**src/rtl/mem_port_arbiter_if.sv**
```systemverilog
// One valid/ready request channel plus its in-order response channel.
// The same bundle describes a requester port and the shared memory port.
interface mem_port_arbiter_if #(
    parameter int RS_ID_WIDTH = 5
);
    logic                   valid;
    logic                   ready;
    logic [0:RS_ID_WIDTH-1] rs_id;
    logic [0:4]             reg_addr;
    logic [0:31]            address;
    logic [0:3]             write_en;
    logic [0:3]             read_en;
    logic [0:31]            write_data;

    logic                   resp_valid;
    logic                   resp_ready;
    logic [0:RS_ID_WIDTH-1] resp_rs_id;
    logic [0:4]             resp_reg_addr;
    logic [0:31]            resp_data;

    // master issues requests and consumes responses
    modport master (
        output valid, rs_id, reg_addr, address, write_en, read_en, write_data, resp_ready,
        input  ready, resp_valid, resp_rs_id, resp_reg_addr, resp_data
    );

    modport slave (
        input  valid, rs_id, reg_addr, address, write_en, read_en, write_data, resp_ready,
        output ready, resp_valid, resp_rs_id, resp_reg_addr, resp_data
    );
endinterface

```
**src/rtl/mem_port_arbiter.sv**
```systemverilog
// Two-requester arbiter for a single in-order memory port with response routing.
// Define MEM_ARB_FIXED_PRIORITY_EN for fixed priority (requester 0 wins); default is round-robin.
module mem_port_arbiter #(
    parameter int RS_ID_WIDTH = 5,
    parameter int DEPTH       = 4
) (
    input  logic               clk,
    input  logic               rst,
    mem_port_arbiter_if.slave  req0,
    mem_port_arbiter_if.slave  req1,
    mem_port_arbiter_if.master mem,
    output logic               busy
);
    localparam int PTR_W = (DEPTH > 1) ? $clog2(DEPTH) : 1;
    localparam int CNT_W = PTR_W + 1;

    typedef struct packed {
        logic [0:RS_ID_WIDTH-1] rs_id;
        logic [0:4]             reg_addr;
        logic [0:31]            address;
        logic [0:3]             write_en;
        logic [0:3]             read_en;
        logic [0:31]            write_data;
    } req_t;

    req_t [1:0]       req_fields;
    req_t             mem_fields;
    logic [1:0]       req_valid;
    logic [1:0]       req_ready;
    logic [1:0]       resp_ready;
    logic [1:0]       resp_valid;

    logic [PTR_W-1:0] head_q, head_d, tail_q, tail_d;
    logic [CNT_W-1:0] count_q, count_d;
    logic [DEPTH-1:0] order_q, order_d;
    logic             lock_q, lock_d;
    logic             lock_idx_q, lock_idx_d;
`ifndef MEM_ARB_FIXED_PRIORITY_EN
    logic             last_grant_q, last_grant_d;
`endif

    logic full, empty, grant_vld, grant_idx, accept, pop, head_idx;

    always_comb begin
        req_fields[0] = {req0.rs_id, req0.reg_addr, req0.address,
                         req0.write_en, req0.read_en, req0.write_data};
        req_fields[1] = {req1.rs_id, req1.reg_addr, req1.address,
                         req1.write_en, req1.read_en, req1.write_data};
        req_valid     = {req1.valid, req0.valid};
        resp_ready    = {req1.resp_ready, req0.resp_ready};
    end

    assign full  = (count_q == CNT_W'(DEPTH));
    assign empty = (count_q == '0);

    // A stalled grant stays locked so the memory sees a stable request.
    always_comb begin
        grant_vld = 1'b0;
        grant_idx = 1'b0;
        if (!rst && !full) begin
            if (lock_q) begin
                grant_idx = lock_idx_q;
                grant_vld = req_valid[lock_idx_q];
            end else if (req_valid[0] && req_valid[1]) begin
                grant_vld = 1'b1;
`ifdef MEM_ARB_FIXED_PRIORITY_EN
                grant_idx = 1'b0;
`else
                grant_idx = ~last_grant_q;
`endif
            end else if (req_valid[0]) begin
                grant_vld = 1'b1;
                grant_idx = 1'b0;
            end else if (req_valid[1]) begin
                grant_vld = 1'b1;
                grant_idx = 1'b1;
            end
        end
    end

    assign accept     = grant_vld & mem.ready;
    assign mem_fields = grant_vld ? req_fields[grant_idx] : '0;

    always_comb begin
        req_ready[0] = accept & (grant_idx == 1'b0);
        req_ready[1] = accept & (grant_idx == 1'b1);
    end

    assign mem.valid      = grant_vld;
    assign mem.rs_id      = mem_fields.rs_id;
    assign mem.reg_addr   = mem_fields.reg_addr;
    assign mem.address    = mem_fields.address;
    assign mem.write_en   = mem_fields.write_en;
    assign mem.read_en    = mem_fields.read_en;
    assign mem.write_data = mem_fields.write_data;
    assign req0.ready     = req_ready[0];
    assign req1.ready     = req_ready[1];

    // Responses with nothing outstanding are swallowed (ready=1, no resp_valid).
    assign head_idx       = order_q[head_q];
    assign mem.resp_ready = !rst && (empty || resp_ready[head_idx]);
    assign pop            = mem.resp_valid & mem.resp_ready & !empty;

    always_comb begin
        resp_valid[0] = !rst && mem.resp_valid && !empty && (head_idx == 1'b0);
        resp_valid[1] = !rst && mem.resp_valid && !empty && (head_idx == 1'b1);
    end

    assign req0.resp_valid    = resp_valid[0];
    assign req1.resp_valid    = resp_valid[1];
    assign req0.resp_rs_id    = mem.resp_rs_id;
    assign req1.resp_rs_id    = mem.resp_rs_id;
    assign req0.resp_reg_addr = mem.resp_reg_addr;
    assign req1.resp_reg_addr = mem.resp_reg_addr;
    assign req0.resp_data     = mem.resp_data;
    assign req1.resp_data     = mem.resp_data;

    assign busy = !rst && !empty;

    always_comb begin
        order_d = order_q;
        if (accept) order_d[tail_q] = grant_idx;
        tail_d     = tail_q + PTR_W'(accept);
        head_d     = head_q + PTR_W'(pop);
        count_d    = count_q + CNT_W'(accept) - CNT_W'(pop);
        lock_d     = grant_vld & ~mem.ready;
        lock_idx_d = grant_idx;
`ifndef MEM_ARB_FIXED_PRIORITY_EN
        last_grant_d = accept ? grant_idx : last_grant_q;
`endif
    end

    always_ff @(posedge clk) begin
        if (rst) begin
            head_q       <= '0;
            tail_q       <= '0;
            count_q      <= '0;
            order_q      <= '0;
            lock_q       <= 1'b0;
            lock_idx_q   <= 1'b0;
`ifndef MEM_ARB_FIXED_PRIORITY_EN
            last_grant_q <= 1'b1;
`endif
        end else begin
            head_q       <= head_d;
            tail_q       <= tail_d;
            count_q      <= count_d;
            order_q      <= order_d;
            lock_q       <= lock_d;
            lock_idx_q   <= lock_idx_d;
`ifndef MEM_ARB_FIXED_PRIORITY_EN
            last_grant_q <= last_grant_d;
`endif
        end
    end
endmodule

```
**src/flat_wrapper.sv**
```systemverilog
// flat-port wrapper written by rule: the top's interface ports become plain ports
module mem_port_arbiter_flat 
#(
    parameter int RS_ID_WIDTH = 5,
    parameter int DEPTH       = 4
)
  (clk, rst, busy, req0_valid, req0_rs_id, req0_reg_addr, req0_address, req0_write_en, req0_read_en, req0_write_data, req0_resp_ready, req0_ready, req0_resp_valid, req0_resp_rs_id, req0_resp_reg_addr, req0_resp_data, req1_valid, req1_rs_id, req1_reg_addr, req1_address, req1_write_en, req1_read_en, req1_write_data, req1_resp_ready, req1_ready, req1_resp_valid, req1_resp_rs_id, req1_resp_reg_addr, req1_resp_data, mem_valid, mem_rs_id, mem_reg_addr, mem_address, mem_write_en, mem_read_en, mem_write_data, mem_resp_ready, mem_ready, mem_resp_valid, mem_resp_rs_id, mem_resp_reg_addr, mem_resp_data);
  mem_port_arbiter_if #(.RS_ID_WIDTH(RS_ID_WIDTH)) req0_i ();
  mem_port_arbiter_if #(.RS_ID_WIDTH(RS_ID_WIDTH)) req1_i ();
  mem_port_arbiter_if #(.RS_ID_WIDTH(RS_ID_WIDTH)) mem_i ();
  input  logic clk;
  input  logic rst;
  output logic busy;
  input wire logic [$bits(req0_i.valid)-1:0] req0_valid;
  input wire logic [$bits(req0_i.rs_id)-1:0] req0_rs_id;
  input wire logic [$bits(req0_i.reg_addr)-1:0] req0_reg_addr;
  input wire logic [$bits(req0_i.address)-1:0] req0_address;
  input wire logic [$bits(req0_i.write_en)-1:0] req0_write_en;
  input wire logic [$bits(req0_i.read_en)-1:0] req0_read_en;
  input wire logic [$bits(req0_i.write_data)-1:0] req0_write_data;
  input wire logic [$bits(req0_i.resp_ready)-1:0] req0_resp_ready;
  output wire logic [$bits(req0_i.ready)-1:0] req0_ready;
  output wire logic [$bits(req0_i.resp_valid)-1:0] req0_resp_valid;
  output wire logic [$bits(req0_i.resp_rs_id)-1:0] req0_resp_rs_id;
  output wire logic [$bits(req0_i.resp_reg_addr)-1:0] req0_resp_reg_addr;
  output wire logic [$bits(req0_i.resp_data)-1:0] req0_resp_data;
  input wire logic [$bits(req1_i.valid)-1:0] req1_valid;
  input wire logic [$bits(req1_i.rs_id)-1:0] req1_rs_id;
  input wire logic [$bits(req1_i.reg_addr)-1:0] req1_reg_addr;
  input wire logic [$bits(req1_i.address)-1:0] req1_address;
  input wire logic [$bits(req1_i.write_en)-1:0] req1_write_en;
  input wire logic [$bits(req1_i.read_en)-1:0] req1_read_en;
  input wire logic [$bits(req1_i.write_data)-1:0] req1_write_data;
  input wire logic [$bits(req1_i.resp_ready)-1:0] req1_resp_ready;
  output wire logic [$bits(req1_i.ready)-1:0] req1_ready;
  output wire logic [$bits(req1_i.resp_valid)-1:0] req1_resp_valid;
  output wire logic [$bits(req1_i.resp_rs_id)-1:0] req1_resp_rs_id;
  output wire logic [$bits(req1_i.resp_reg_addr)-1:0] req1_resp_reg_addr;
  output wire logic [$bits(req1_i.resp_data)-1:0] req1_resp_data;
  output wire logic [$bits(mem_i.valid)-1:0] mem_valid;
  output wire logic [$bits(mem_i.rs_id)-1:0] mem_rs_id;
  output wire logic [$bits(mem_i.reg_addr)-1:0] mem_reg_addr;
  output wire logic [$bits(mem_i.address)-1:0] mem_address;
  output wire logic [$bits(mem_i.write_en)-1:0] mem_write_en;
  output wire logic [$bits(mem_i.read_en)-1:0] mem_read_en;
  output wire logic [$bits(mem_i.write_data)-1:0] mem_write_data;
  output wire logic [$bits(mem_i.resp_ready)-1:0] mem_resp_ready;
  input wire logic [$bits(mem_i.ready)-1:0] mem_ready;
  input wire logic [$bits(mem_i.resp_valid)-1:0] mem_resp_valid;
  input wire logic [$bits(mem_i.resp_rs_id)-1:0] mem_resp_rs_id;
  input wire logic [$bits(mem_i.resp_reg_addr)-1:0] mem_resp_reg_addr;
  input wire logic [$bits(mem_i.resp_data)-1:0] mem_resp_data;
  assign req0_i.valid = req0_valid;
  assign req0_i.rs_id = req0_rs_id;
  assign req0_i.reg_addr = req0_reg_addr;
  assign req0_i.address = req0_address;
  assign req0_i.write_en = req0_write_en;
  assign req0_i.read_en = req0_read_en;
  assign req0_i.write_data = req0_write_data;
  assign req0_i.resp_ready = req0_resp_ready;
  assign req0_ready = req0_i.ready;
  assign req0_resp_valid = req0_i.resp_valid;
  assign req0_resp_rs_id = req0_i.resp_rs_id;
  assign req0_resp_reg_addr = req0_i.resp_reg_addr;
  assign req0_resp_data = req0_i.resp_data;
  assign req1_i.valid = req1_valid;
  assign req1_i.rs_id = req1_rs_id;
  assign req1_i.reg_addr = req1_reg_addr;
  assign req1_i.address = req1_address;
  assign req1_i.write_en = req1_write_en;
  assign req1_i.read_en = req1_read_en;
  assign req1_i.write_data = req1_write_data;
  assign req1_i.resp_ready = req1_resp_ready;
  assign req1_ready = req1_i.ready;
  assign req1_resp_valid = req1_i.resp_valid;
  assign req1_resp_rs_id = req1_i.resp_rs_id;
  assign req1_resp_reg_addr = req1_i.resp_reg_addr;
  assign req1_resp_data = req1_i.resp_data;
  assign mem_valid = mem_i.valid;
  assign mem_rs_id = mem_i.rs_id;
  assign mem_reg_addr = mem_i.reg_addr;
  assign mem_address = mem_i.address;
  assign mem_write_en = mem_i.write_en;
  assign mem_read_en = mem_i.read_en;
  assign mem_write_data = mem_i.write_data;
  assign mem_resp_ready = mem_i.resp_ready;
  assign mem_i.ready = mem_ready;
  assign mem_i.resp_valid = mem_resp_valid;
  assign mem_i.resp_rs_id = mem_resp_rs_id;
  assign mem_i.resp_reg_addr = mem_resp_reg_addr;
  assign mem_i.resp_data = mem_resp_data;
  mem_port_arbiter #(.RS_ID_WIDTH(RS_ID_WIDTH), .DEPTH(DEPTH)) u_core (.clk(clk), .rst(rst), .req0(req0_i), .req1(req1_i), .mem(mem_i), .busy(busy));
endmodule
```
**config.mk**
```make
export PLATFORM = ihp-sg13g2
export DESIGN_NAME = mem_port_arbiter_flat
export DESIGN_NICKNAME = d
export VERILOG_FILES = /design/src/rtl/mem_port_arbiter_if.sv /design/src/rtl/mem_port_arbiter.sv /design/src/flat_wrapper.sv
export SDC_FILE = /design/constraint.sdc
export NUM_CORES = 1
export LEC_CHECK = 0
export BUFFER_PORTS_ARGS = -buffer_cell sg13g2_buf_4
export CAP_MARGIN = 20
export CELL_PAD_IN_SITES_DETAIL_PLACEMENT = 1
export CELL_PAD_IN_SITES_GLOBAL_PLACEMENT = 2
export CORE_MARGIN = 18
export CORE_UTILIZATION = 16
export CTS_BUF_LIST = sg13g2_buf_16
export CTS_CLUSTER_DIAMETER = 50
export CTS_CLUSTER_SIZE = 6
export DETAILED_ROUTE_END_ITERATION = 10
export PLACE_DENSITY_LB_ADDON = 0.1
export SLEW_MARGIN = 20
export SYNTH_ARGS = -nofsm -noshare
export SYNTH_HDL_FRONTEND = slang
export SYNTH_SLANG_ARGS = --single-unit
```
**constraint.sdc**
```tcl
create_clock -name clk -period 2.06 [get_ports clk]
set_input_delay 0.206 -clock clk [delete_from_list [all_inputs] [get_ports clk]]
set_output_delay 0.206 -clock clk [all_outputs]
set_load 0.01 [all_outputs]
```
Word-level counts from Yosys, hierarchy flattened
Index checks and enable logic that the tools add are counted.

storage, ports and cells
  flip-flop bits (word level) = 14
  bits of input ports = 214

operators by class
  add/subtract/negate cells = 4
  order comparisons = 6
  equal/unequal tests = 1
  muxes and demuxes = 21
  bitwise operators = 10
  reductions and logical operators = 14

operator list
  cell                number
  $mux 82             3
  $mux 1              15
  $logic_and 1x1->1   9
  $and 1x1->1         6
  $lt 1x2->1 const B  3
  $lt 2x3->1 const B  2
  $add 2x1->2         2
  $bwmux 4            1
  $not 1->1           4
  $add 3x1->3         1
  $eq 3x3->1 const B  1
  $logic_not 1->1     3
  $logic_not 3->1     1
  $sub 3x1->3         1
  $bmux 1 s2          1
  $demux 1 s2         1
  $ge 2x1->1 const B  1
  $logic_or 1x1->1    1

Longest topological paths before layout
Gate-level depths: netlist of the first run.

  word-level depth = 9
  gate-level depth with buffers = 9
  mapped depth without buffers = 7

Least setup slack after synthesis of the first run
OpenSTA, ideal clock, no wires.

  kind = register -> output
  start point = reg u_core.count_q[0]
  end point = out mem_address[0]
  data arrival time = 1.004 ns
  data required time = 1.854 ns
  path slack = 0.850 ns
  cell stages (with the launch flop) = 9
  cells stage by stage = dfrbpq_1 > nor2_2 > a21o_1 > buf_1 > or2_1 > buf_1 > buf_4 > buf_2 > nor3_1

between the ends
  cells in the longest elaborated chain, start to end = 7
  elaborated cells between the ends (all ways) = 8
  those cells by class = eq/ne: 1; mux: 5; reduce/logical: 2

RTL lines
  what                                         line                     RTL
  from (decl)                                  mem_port_arbiter.sv:34   logic [CNT_W-1:0] count_q, count_d;
  from (signal assigned)                       mem_port_arbiter.sv:147  count_q <= count_d;
  $eq 3x3->1 (*)                               mem_port_arbiter.sv:53   assign full = (count_q == CNT_W'(DEPTH));
  $logic_not 1->1 (*)                          mem_port_arbiter.sv:60   if (!rst && !full) begin
  $logic_and 1x1->1 (*)                        mem_port_arbiter.sv:60
  $mux 1                                       mem_port_arbiter.sv:60
  $mux 82 (not written as such) (2 in series)  mem_port_arbiter.sv:82   assign mem_fields = grant_vld ? req_fields[grant_idx] : '0;
  $mux 82 (*)                                  mem_port_arbiter.sv:82
  to (decl)                                    flat_wrapper.sv:43       output wire logic [$bits(mem_i.address)-1:0] mem_address;

Mark *: on every way between the ends. The rest lies on a longest branch, timed or not. The select of a mux whose other input is x is not followed.

Worst setup path after layout of the first run
  start point = reg u_core.count_q[0]
  end point = out mem_reg_addr[2]

between the ends
  cells in the longest elaborated chain, start to end = 7
  elaborated cells between the ends (all ways) = 8
  those cells by class = eq/ne: 1; mux: 5; reduce/logical: 2

RTL lines
  what                                         line                    RTL
  $eq 3x3->1 (*)                               mem_port_arbiter.sv:53
  $logic_not 1->1 (*)                          mem_port_arbiter.sv:60
  $logic_and 1x1->1 (*)                        mem_port_arbiter.sv:60
  $mux 1                                       mem_port_arbiter.sv:60
  $mux 82 (not written as such) (2 in series)  mem_port_arbiter.sv:82
  $mux 82 (*)                                  mem_port_arbiter.sv:82
  to (decl)                                    flat_wrapper.sv:42      output wire logic [$bits(mem_i.reg_addr)-1:0] mem_reg_addr;

Marked as above.

==> results of run 1 <==
[cells by family after synthesis]
family,count (synthesis)
other cells,1
simple gates,284
buf+inv,138
xor+xnor,6
mux,4
flops,14
compound gates,14
[registers in the layout (all words and copies together) (netlist names)]
name,count
u_core.last_grant_q,1
u_core.lock_q,1
u_core.count_q,3
u_core.order_q,4
u_core.head_q,2
u_core.lock_idx_q,1
u_core.tail_q,2
[synth_stat cells, drive strengths merged]
cell    instances
nand4           4
buf           125
nor2           96
mux4            1
inv            13
o21ai           3
a21o            3
or2             3
nor4            1
a22oi           3
or3             2
a21oi           5
nand3           1
xnor2           6
nand2b          3
nor3          167
mux2            3
dfrbpq         14
nor2b           2
and2            2
tiehi           1
nand2           3
[final timing paths]
path / start / slack [ns] / to
worst min register to register: u_core.order_q[1] / 0.30 / u_core.order_q[1]
worst max register to register: u_core.count_q[0] / 0.63 / u_core.order_q[1]
worst min-delay path: mem_ready / 0.23 / u_core.lock_q
worst max-delay path: u_core.count_q[0] / 0.36 / mem_reg_addr[2]
[power by group through the flow]
stage | combinational (mW) | clock, mW | sequential [mW]
floorplan | 0.301 | 0 | 0.391
global placement | 0.693 | 0 | 0.393
detailed placement | 0.696 | 0 | 0.393
CTS | 0.699 | 0.297 | 0.390
global route | 0.749 | 0.305 | 0.392
finish | 0.687 | 0.294 | 0.390
[metal layers]
metal	track usage	routed length [um]	up-vias
Metal1	-	-	1898
Metal3	0.106	9590	93
Metal4	0.00828	700	2
Metal2	0.199	13900	1669
Metal5	0	1	-
[worst max-delay path: stages, from the launching register on]
cell and delay (ns):
dfrbpq_1 0.21, nor2_2 0.08, a21o_1 0.15, buf_1 0.19
buf_1 0.19, buf_1 0.21, nor3_1 0.10, nor3_1 0.12
buf_4 0.13
[cell type report]
class,instances,area share
repair buffers,329,0.535
multi-input cells,308,0.342
flip-flops and latches,14,0.0850
clock buffers,3,0.0169
tie cells,14,0.0126
inverters,13,0.00900
[per-stage QoR]
step | worst slack, ns | instances | utilization | instance area [sq um]
5_1_grt | 0.184 | 681 | 0.298 | 8070
3_3_place_gp | 0.467 | 678 | 0.293 | 7930
6_report | 0.364 | 681 | 0.298 | 8070
3_5_place_dp | 0.445 | 678 | 0.293 | 7930
4_1_cts | 0.341 | 681 | 0.298 | 8070
2_1_floorplan | 0.850 | 474 | - | 4560
==> reports/qor.yml, run 1 <==
min_path:
  hold_depth: 2
  hold_class: "in2reg"
clock_network:
  clock-sinks: 14
  hold_buffers: 0
  cts_resized: 0
  cts_made_buffers: 3
  postCtsSetupBuffers: 0
  h-tree-depth: 1
  cts-root-buf: "buf_16"
  cts.path.max_buffers: 2
  clk_pin_slew_ns: 0.02
  clk_latency_ns: 0.12
  cts_tree: "done"
timing:
  fmax_mhz: 589
  timing.setup.tns_ns: 0
  relSlewSlack: 0.843
  maxSlewViolCount: 0
  finClkSkew_ns: 0.000658
  drv_fanout: 0
  finalHoldViolCount: 0
  rsz0062_at_grt: "false"
  worstMarginPinSlew_ns: 0.393
  hold_ws_ns: 0.234
  fin_crit_ns: 1.70
  timing.final.crit_share: 0.824
  finalSetupViolCount: 0
power_and_ir_drop:
  leakage_nw: 1190
  power_density_nw_per_um2: 170
  peakVddDrop_v: 0.00135
  p_int_mw: 0.981
  pwr-share-comb: 0.501
  sw_frac_of_total: 0.284
  clkPwrFrac: 0.215
  switchingPower_mw: 0.389
  p_seq_frac: 0.285
  p_total_mw: 1.37
logic_synthesis:
  yosys.area_share.simple: 0.544
  synth.distinct_cells: 30
  syn_area_per_cell_sq_um: 9.68
  synth_compound_area_frac: 0.0333
  ys_seq_area_frac: 0.154
  synth_top_area_frac: 0.338
  synth_top_cell_by_area: "nor3_1"
  synthTopCellsByArea: "nor3_1, buf_1, nor2_1, dfrbpq_1, xnor2_1"
  post_synth_xor_area_fraction: 0.0195
  yosys_warnings: 1
  synth_comb_area_leader: "simple AND/OR/NAND/NOR gates"
  synthMuxAreaShare: 0.0211
  syn_inst: 461
  netlist_area_sq_um: 4460
  ys_seq_elements: 14
setup_path:
  cp-end-kind: "output port"
  cp.arrival_ns: 1.49
  reg2reg_depth: 8
  critPathKind: "reg2out"
  required_ns: 1.85
  cp_max_fo: 8
  cp-start-kind: "flip-flop"
final_layout:
  nNetsFinal: 897
  drive_above_1_share: 0.402
  syn_to_final_growth_pct: 80.8
  seq_area_sq_um: 686
  multiInputGateArea_sq_um: 2760
  fillers: 2104
  num_antenna_cells: 0
  layout_commonest_cell: "buf_4"
  final_cell_mix: "buf_4, nor3_1, nor2_1"
drt:
  drc: 0
  drtIter0Drc: 197
  via_per_inst: 5.38
  vias: 3662
  drt-pass1-iter-count: 4
  wl_per_cell_um: 35.5
  routed_wl_mm: 24.2
  ant_nets: 0
global_routing:
  track_usage: 0.0754
  grt_overflow: 0
  antenna_found_initial: 0
  grt_max_degree: 9
  grt_pass1_wl_mm: 34.0
  grt_pass1_vias: 4081
die:
  ios: 387
  core_sq_um: 27100
  die_area_sq_um: 41200
  dieWidth_um: 203
  initial_core_util: 0.165
  die_y_um: 203
  fp-row-count: 43
  taps: 0
place:
  dp_hpwl_mm: 22.1
  place.gp.congestion: 0.600
  portBuffers: 260
status:
  status: "completed"
flow_run:
  cap_violations: 0
Power figures use the tool's default switching activity.
==> inputs of run 2 (changes only) <==
--- a/config.mk
+++ b/config.mk
@@ -5,12 +5,13 @@
 export SDC_FILE = /design/constraint.sdc
 export NUM_CORES = 1
 export LEC_CHECK = 0
+export ABC_AREA = 1
 export BUFFER_PORTS_ARGS = -buffer_cell sg13g2_buf_4
 export CAP_MARGIN = 20
 export CELL_PAD_IN_SITES_DETAIL_PLACEMENT = 1
 export CELL_PAD_IN_SITES_GLOBAL_PLACEMENT = 2
 export CORE_MARGIN = 18
-export CORE_UTILIZATION = 16
+export CORE_UTILIZATION = 13
 export CTS_BUF_LIST = sg13g2_buf_16
 export CTS_CLUSTER_DIAMETER = 50
 export CTS_CLUSTER_SIZE = 6
==> constraint.sdc (replaced) <==
create_clock -name clk -period 1.6 [get_ports clk]
set_input_delay 0.16 -clock clk [delete_from_list [all_inputs] [get_ports clk]]
set_output_delay 0.16 -clock clk [all_outputs]
set_load 0.01 [all_outputs]
==> run 2 against run 1 <==
  * Global-route usage decreased by 1.5 points
  * Highest routed layer unchanged
  * Utilization shrank 5.2 points
  * Worst hold slack worse by 0.056 ns
  * Sequential cell count unchanged
  * Non-clock buffer count is 23 lower
  * Via count shrank 7.1%
  * Largest cell class unchanged
  * Final area is 2.9% lower
  * Register-to-register slack got worse by 0.40 ns
  * Largest power group unchanged
==> reports/qor.yml, run 2 <==
power_and_ir_drop:
  leakage_nw: 1500  # +27%
  power_density_nw_per_um2: 217  # +27%
  peakVddDrop_v: 0.00361  # +170%
final_layout:
  layout_commonest_cell: "buf_4"
  largest_register: "u_core.order_q"
  fillers: 2491  # +18%
  syn_to_final_growth_pct: 86.6
  fin_area_sq_um: 7840  # -2.9%
  nNetsFinal: 890  # -0.78%
  final_cell_mix: "buf_4, inv_1, a21oi_1"
  drive_above_1_share: 0.433  # +0.0309
  largest_reg_flops: 4  # unchanged
  final_util: 0.246  # -0.0516
  reg_top3: "u_core.order_q (4), u_core.count_q (3)"
  num_antenna_cells: 0  # unchanged
place:
  place.gp.congestion: 0.574  # -4.2%
  place_area_sq_um: 7680  # -3.2%
  dp_hpwl_mm: 20.1  # -8.9%
  portBuffers: 260  # unchanged
global_routing:
  grt_pass1_vias: 3719  # -8.9%
  grt_overflow: 0  # unchanged
  grt_pass1_wl_mm: 30.6  # -10%
  antenna_found_initial: 0  # unchanged
  grt_max_degree: 9  # unchanged
  track_usage: 0.0599  # -0.0155
logic_synthesis:
  yosysMostFrequentCell: "buf_1"
  syn_inst: 464  # +0.65%
  synth_common_cells: "buf_1, inv_1, a21oi_1"
  netlist_area_sq_um: 4200  # -5.9%
  synth_top_cell_by_area: "a21oi_1"
  yosys_warnings: 1  # unchanged
  ys_seq_elements: 14  # unchanged
  synthTopCellsByArea: "a21oi_1, buf_1, o21ai_1, dfrbpq_1, inv_1"
  synth.distinct_cells: 21  # -30%
  synth_top_area_frac: 0.192  # -0.145
  syn_area_per_cell_sq_um: 9.05  # -6.5%
  ys_seq_area_frac: 0.163  # +0.00956
  ys.flop_type: "dfrbpq_1"
drt:
  vias: 3402  # -7.1%
  routed.top_layer: "Metal5"
  wl_per_cell_um: 32.7  # -7.8%
  drt-pass1-iter-count: 4  # unchanged
  drc: 0  # unchanged
  routed_wl_mm: 22.1  # -8.8%
  via_per_inst: 5.05  # -6.1%
  wl_metal4_um: 513  # -27%
  routed-wl-metal3_mm: 9.06  # -5.5%
  drtIter0Drc: 144  # -27%
  wl_metal2_mm: 12.5  # -10%
  ant_nets: 0  # unchanged
setup_path:
  rr_startpoint: "u_core.count_q[0]"
  cp-startpoint: "u_core.last_grant_q"
  required_ns: 1.44  # -0.41 ns
  cp.arrival_ns: 1.32  # -0.17 ns
  reg2reg_slack_ns: 0.23  # -0.40 ns
  timing.rr.end: "u_core.count_q[2]"
  cp-end-kind: "output port"
  cp-start-kind: "flip-flop"
  reg2reg_depth: 11  # +3
  cp_max_fo: 8  # unchanged
  critPathKind: "reg2out"
die:
  taps: 0  # unchanged
  initial_core_util: 0.132  # -0.0327
  fp-row-count: 47  # +9.3%
  dieWidth_um: 216  # +6.3%
  core_sq_um: 31800  # +17%
  ios: 387  # unchanged
  die_area_sq_um: 46500  # +13%
  die_y_um: 216  # +6.3%
timing:
  fin_crit_ns: 1.48
  timing.final.crit_share: 0.923
  rsz0062_at_grt: "true"
  drv_fanout: 0  # unchanged
  maxSlewViolCount: 0  # unchanged
  fmax_mhz: 677
  finalHoldViolCount: 0  # unchanged
  relSlewSlack: 0.925  # +0.0820
  finalSetupViolCount: 0  # unchanged
  finClkSkew_ns: 0.000599  # -0.0000588 ns
  worstMarginPinSlew_ns: 0.187  # -0.206 ns
clock_network:
  cts_resized: 0  # unchanged
  clk_latency_ns: 0.12  # about the same
  cts-root-buf: "buf_16"
  cts.path.max_buffers: 2  # unchanged
  clock-sinks: 14  # unchanged
  cts_tree: "done"
  hold_buffers: 0  # unchanged
  cts_made_buffers: 3  # unchanged
  h-tree-depth: 1  # unchanged
  postCtsSetupBuffers: 0  # unchanged
  clk_pin_slew_ns: 0.02  # about the same
flow_run:
  cap_violations: 0  # unchanged
min_path:
  hold_class: "in2reg"
  worstHoldEndpoint: "u_core.lock_q"
  hold_depth: 2  # unchanged
  hold_start: "mem_ready"
status:
  status: "completed"
-- run 2: layout make-up --
cell class	instances	area, sq um	area share
multi-input cells	239	2140	0.273
tie cells	14	102	0.0130
clock buffers	3	136	0.0174
inverters	98	539	0.0688
flip-flops and latches	14	686	0.0875
repair buffers	306	4230	0.540
-- run 2: power breakdown --
group	total, mW	internal, mW	switching (mW)
Sequential	0.500	0.492	0.00782
Combinational	0.824	0.468	0.355
Clock	0.374	0.273	0.0996
-- run 2: worst max-delay path by stage --
stage,endpoint,cells after the start
after floorplan,mem_address[0],7
after CTS,mem_address[23],9
after global placement,mem_address[28],10
after detailed placement,mem_address[23],10
after global routing,mem_write_data[21],9
final,mem_write_data[13],9
-- run 2: kinds of logic (layout without fill, tap and decap cells) --
kind of cell / after synthesis / count (layout) / synth area share
flip-flops: 14 / 14 / 0.163
buffers and inverters: 210 / 407 / 0.326
AO/OA/AOI/OAI: 178 / 178 / 0.386
other: 1 / 14 / 0.00173
AND/OR/NAND/NOR: 61 / 61 / 0.123
-- run 2: worst max-delay path: stages, from the launching register on --
cell      delay (ns)
dfrbpq_1        0.18
nand2_1         0.04
nand3b_1        0.08
nand2_1         0.05
buf_1           0.16
buf_1           0.18
buf_1           0.22
o21ai_1         0.09
a21oi_1         0.08
buf_4           0.11
-- run 2: metal layers --
metal / up-vias / GRT usage
Metal3: 80 / 0.0872
Metal1: 1808 / -
Metal5: - / 0
Metal2: 1508 / 0.156
Metal4: 6 / 0.00437
-- run 2: through the flow --
| step | setup TNS (ns) | worst slack (ns) | total power, mW | cells | hold slack, ns |
|---|---|---|---|---|---|
| detailed placement | 0 | 0.111 | 1.34 | 671 | 0.310 |
| floorplan | 0 | 0.486 | 0.835 | 477 | 0.219 |
| global route | -0.301 | -0.0342 | 1.80 | 674 | 0.175 |
| global placement | 0 | 0.131 | 1.33 | 671 | 0.304 |
| CTS | 0 | 0.00399 | 1.72 | 674 | 0.172 |
| finish | 0 | 0.124 | 1.70 | 674 | 0.178 |
==> inputs of run 3 (changes only) <==
--- a/config.mk
+++ b/config.mk
@@ -8,10 +8,10 @@
 export ABC_AREA = 1
 export BUFFER_PORTS_ARGS = -buffer_cell sg13g2_buf_4
 export CAP_MARGIN = 20
-export CELL_PAD_IN_SITES_DETAIL_PLACEMENT = 1
-export CELL_PAD_IN_SITES_GLOBAL_PLACEMENT = 2
+export CELL_PAD_IN_SITES_DETAIL_PLACEMENT = 0
+export CELL_PAD_IN_SITES_GLOBAL_PLACEMENT = 1
 export CORE_MARGIN = 18
-export CORE_UTILIZATION = 13
+export CORE_UTILIZATION = 19
 export CTS_BUF_LIST = sg13g2_buf_16
 export CTS_CLUSTER_DIAMETER = 50
 export CTS_CLUSTER_SIZE = 6
==> run 3 against run 2 <==
  * Die area shrank 27%
  * Sequential cell count is the same
  * Clock power is essentially flat
  * Critical path type unchanged
  * Wire length shrank 12%
  * Largest power group unchanged
  * Non-clock buffer count shrank 3
==> reports/qor.yml, run 3 (synthesis results as in run 2) <==
timing:
  finalSetupViolCount: 0  # unchanged
  fin_crit_ns: 1.43  # -0.0497 ns
  relSlewSlack: 0.924  # -0.00127
  worstMarginPinSlew_ns: 0.190  # +0.00319 ns
  finalHoldViolCount: 0  # unchanged
  timing.final.crit_share: 0.891  # -0.0311
  maxSlewViolCount: 0  # unchanged
  drv_fanout: 0  # unchanged
  fmax_mhz: 701  # +3.5%
  finClkSkew_ns: 0.000632  # +0.0000323 ns
  hold_ws_ns: 0.178  # +0.000284 ns
  rsz0062_at_grt: "false"
  timing.setup.tns_ns: 0  # unchanged
clock_network:
  cts.path.max_buffers: 2  # unchanged
  hold_buffers: 0  # unchanged
  cts_tree: "done"
  h-tree-depth: 1  # unchanged
  cts_made_buffers: 3  # unchanged
  clk_latency_ns: 0.12  # about the same
  cts-root-buf: "buf_16"
  clk_pin_slew_ns: 0.02  # about the same
  clock-sinks: 14  # unchanged
place:
  placed_cells: 667  # -0.60%
  place.gp.congestion: 0.571  # -0.54%
  portBuffers: 260  # unchanged
  dp_hpwl_mm: 17.7  # -12%
setup_path:
  cp-startpoint: "u_core.last_grant_q"
  timing.rr.end: "u_core.count_q[2]"
  reg2reg_depth: 12  # +1
  reg2reg_slack_ns: 0.30  # +0.07 ns
  cpPeakStageDelay_ns: 0.20  # -0.02 ns
  cp_max_fo: 8  # unchanged
  critical-path-top-delay-family: "buffers and inverters"
  path_cells: "nand2_1, nand3b_1, nand2_1, buf_2, buf_1, buf_1, o21ai_1, a21oi_1, buf_4"
  crit_buf_inv: 4  # unchanged
  cp-end-kind: "output port"
  required_ns: 1.44  # about the same
  critPathKind: "reg2out"
  cp-start-kind: "flip-flop"
  cp.arrival_ns: 1.27  # -0.05 ns
  critPathSlowestCell: "buf_1"
  rr_startpoint: "u_core.head_q[0]"
global_routing:
  grt_overflow: 0  # unchanged
  grt_pass1_wl_mm: 27.5  # -10%
  antenna_found_initial: 0  # unchanged
  grt_max_degree: 9  # unchanged
  grt_pass1_vias: 3492  # -6.1%
  track_usage: 0.0731  # +0.0132
power_and_ir_drop:
  power_density_nw_per_um2: 215  # -0.59%
  pwr-share-comb: 0.479  # -0.006
  clkPwrFrac: 0.222  # +0.002
  p_int_mw: 1.22  # -0.69%
  switchingPower_mw: 0.446  # -3.6%
  p_seq_frac: 0.299  # +0.005
  peakVddDrop_v: 0.00210  # -42%
  sw_frac_of_total: 0.267  # -0.00577
  leakage_nw: 942  # -37%
drt:
  vias: 3266  # -4.0%
  routed_wl_mm: 19.4  # -12%
  via_per_inst: 4.87  # -3.6%
  drc: 0  # unchanged
  wl_per_cell_um: 28.9  # -12%
  drt-pass1-iter-count: 4  # unchanged
  ant_nets: 0  # unchanged
  drtIter0Drc: 138  # -4.2%
min_path:
  hold_start: "mem_ready"
  hold_depth: 2  # unchanged
  hold_class: "in2reg"
  worstHoldEndpoint: "u_core.lock_q"
final_layout:
  largest_reg_flops: 4  # unchanged
  syn_to_final_growth_pct: 84.8
  num_antenna_cells: 0  # unchanged
  reg_top3: "u_core.order_q (4), u_core.count_q (3)"
  drive_above_1_share: 0.426  # -0.00700
  largest_register: "u_core.order_q"
  fillers: 1515  # -39%
  final_cell_mix: "buf_4, inv_1, a21oi_1"
  fin_cells: 671  # -0.45%
  layout_commonest_cell: "buf_4"
  nNetsFinal: 887  # -0.34%
  final_util: 0.355  # +0.109
die:
  core_sq_um: 21900  # -31%
  taps: 0  # unchanged
  die_area_sq_um: 34100  # -27%
  initial_core_util: 0.192  # +0.0600
  ios: 387  # unchanged
  die_y_um: 185  # -14%
  fp-row-count: 39  # -17%
  dieWidth_um: 185  # -14%
status:
  status: "completed"
flow_run:
  cap_violations: 0  # unchanged
==> run 3: cell count changes in the layout (fill, tap and decap cells not counted) <==
cell,previous run,this run
buf_1,25,28
buf_2,13,11
buf_4,263,261
buf_8,5,3
==> run 3: stage by stage <==
step                      instance area [sq um]  worst slack (ns)  total power [mW]
after detailed placement                   7590             0.120              1.30
after global routing                       7760            0.0187              1.77
after floorplan                            4290             0.486             0.835
after CTS                                  7750            0.0433              1.69
after global placement                     7590             0.118              1.30
final                                      7760             0.174              1.67
==> run 3: worst reg2reg max path, stage delays in order (launching register included) <==
cell	delay [ns]
dfrbpq_1	0.23
inv_4	0.05
nand2_1	0.04
nand3_1	0.14
nand3_1	0.08
nand3_1	0.17
inv_1	0.10
nand2_2	0.08
nand2_1	0.08
nand2_2	0.07
nand2_1	0.04
nand2_1	0.05
nor2b_1	0.07
==> run 3: how the worst max path moves through the flow <==
stage	end	cells after the start
5_1_grt	mem_write_data[19]	9
3_5_place_dp	mem_address[12]	8
4_1_cts	mem_read_en[2]	8
3_3_place_gp	mem_write_en[0]	11
6_report	mem_address[17]	9
2_1_floorplan	mem_address[0]	7
==> run 3: area by class of cell <==
| cell class | count | area, sq um | area share |
|---|---|---|---|
| Multi-Input combinational cell | 239 | 2140 | 0.276 |
| Tie cell | 14 | 102 | 0.0131 |
| Clock buffer | 3 | 136 | 0.0175 |
| Sequential cell | 14 | 686 | 0.0883 |
| Timing Repair Buffer | 303 | 4160 | 0.536 |
| Inverter | 98 | 539 | 0.0694 |
==> run 3: power groups by stage <==
stage,combinational (mW),sequential (mW),clock [mW]
after floorplan,0.334,0.501,0
after global placement,0.800,0.503,0
after detailed placement,0.800,0.503,0
after CTS,0.809,0.500,0.378
after global routing,0.875,0.501,0.395
final,0.801,0.500,0.372
==> run 3: timing repair <==
item                       4_1_cts  5_1_grt
hold endpoints to repair         0        0
setup buffers                    1        0
pin swaps                        1        0
setup endpoints to repair        8       35
gates resized for setup          1        7
==> run 3: layer usage <==
layer | routed length, um | up-vias | GRT usage
Metal5 | 0 | - | 0
Metal4 | 458 | 0 | 0.00528
Metal3 | 7900 | 60 | 0.107
Metal2 | 11100 | 1411 | 0.190
Metal1 | - | 1795 | -
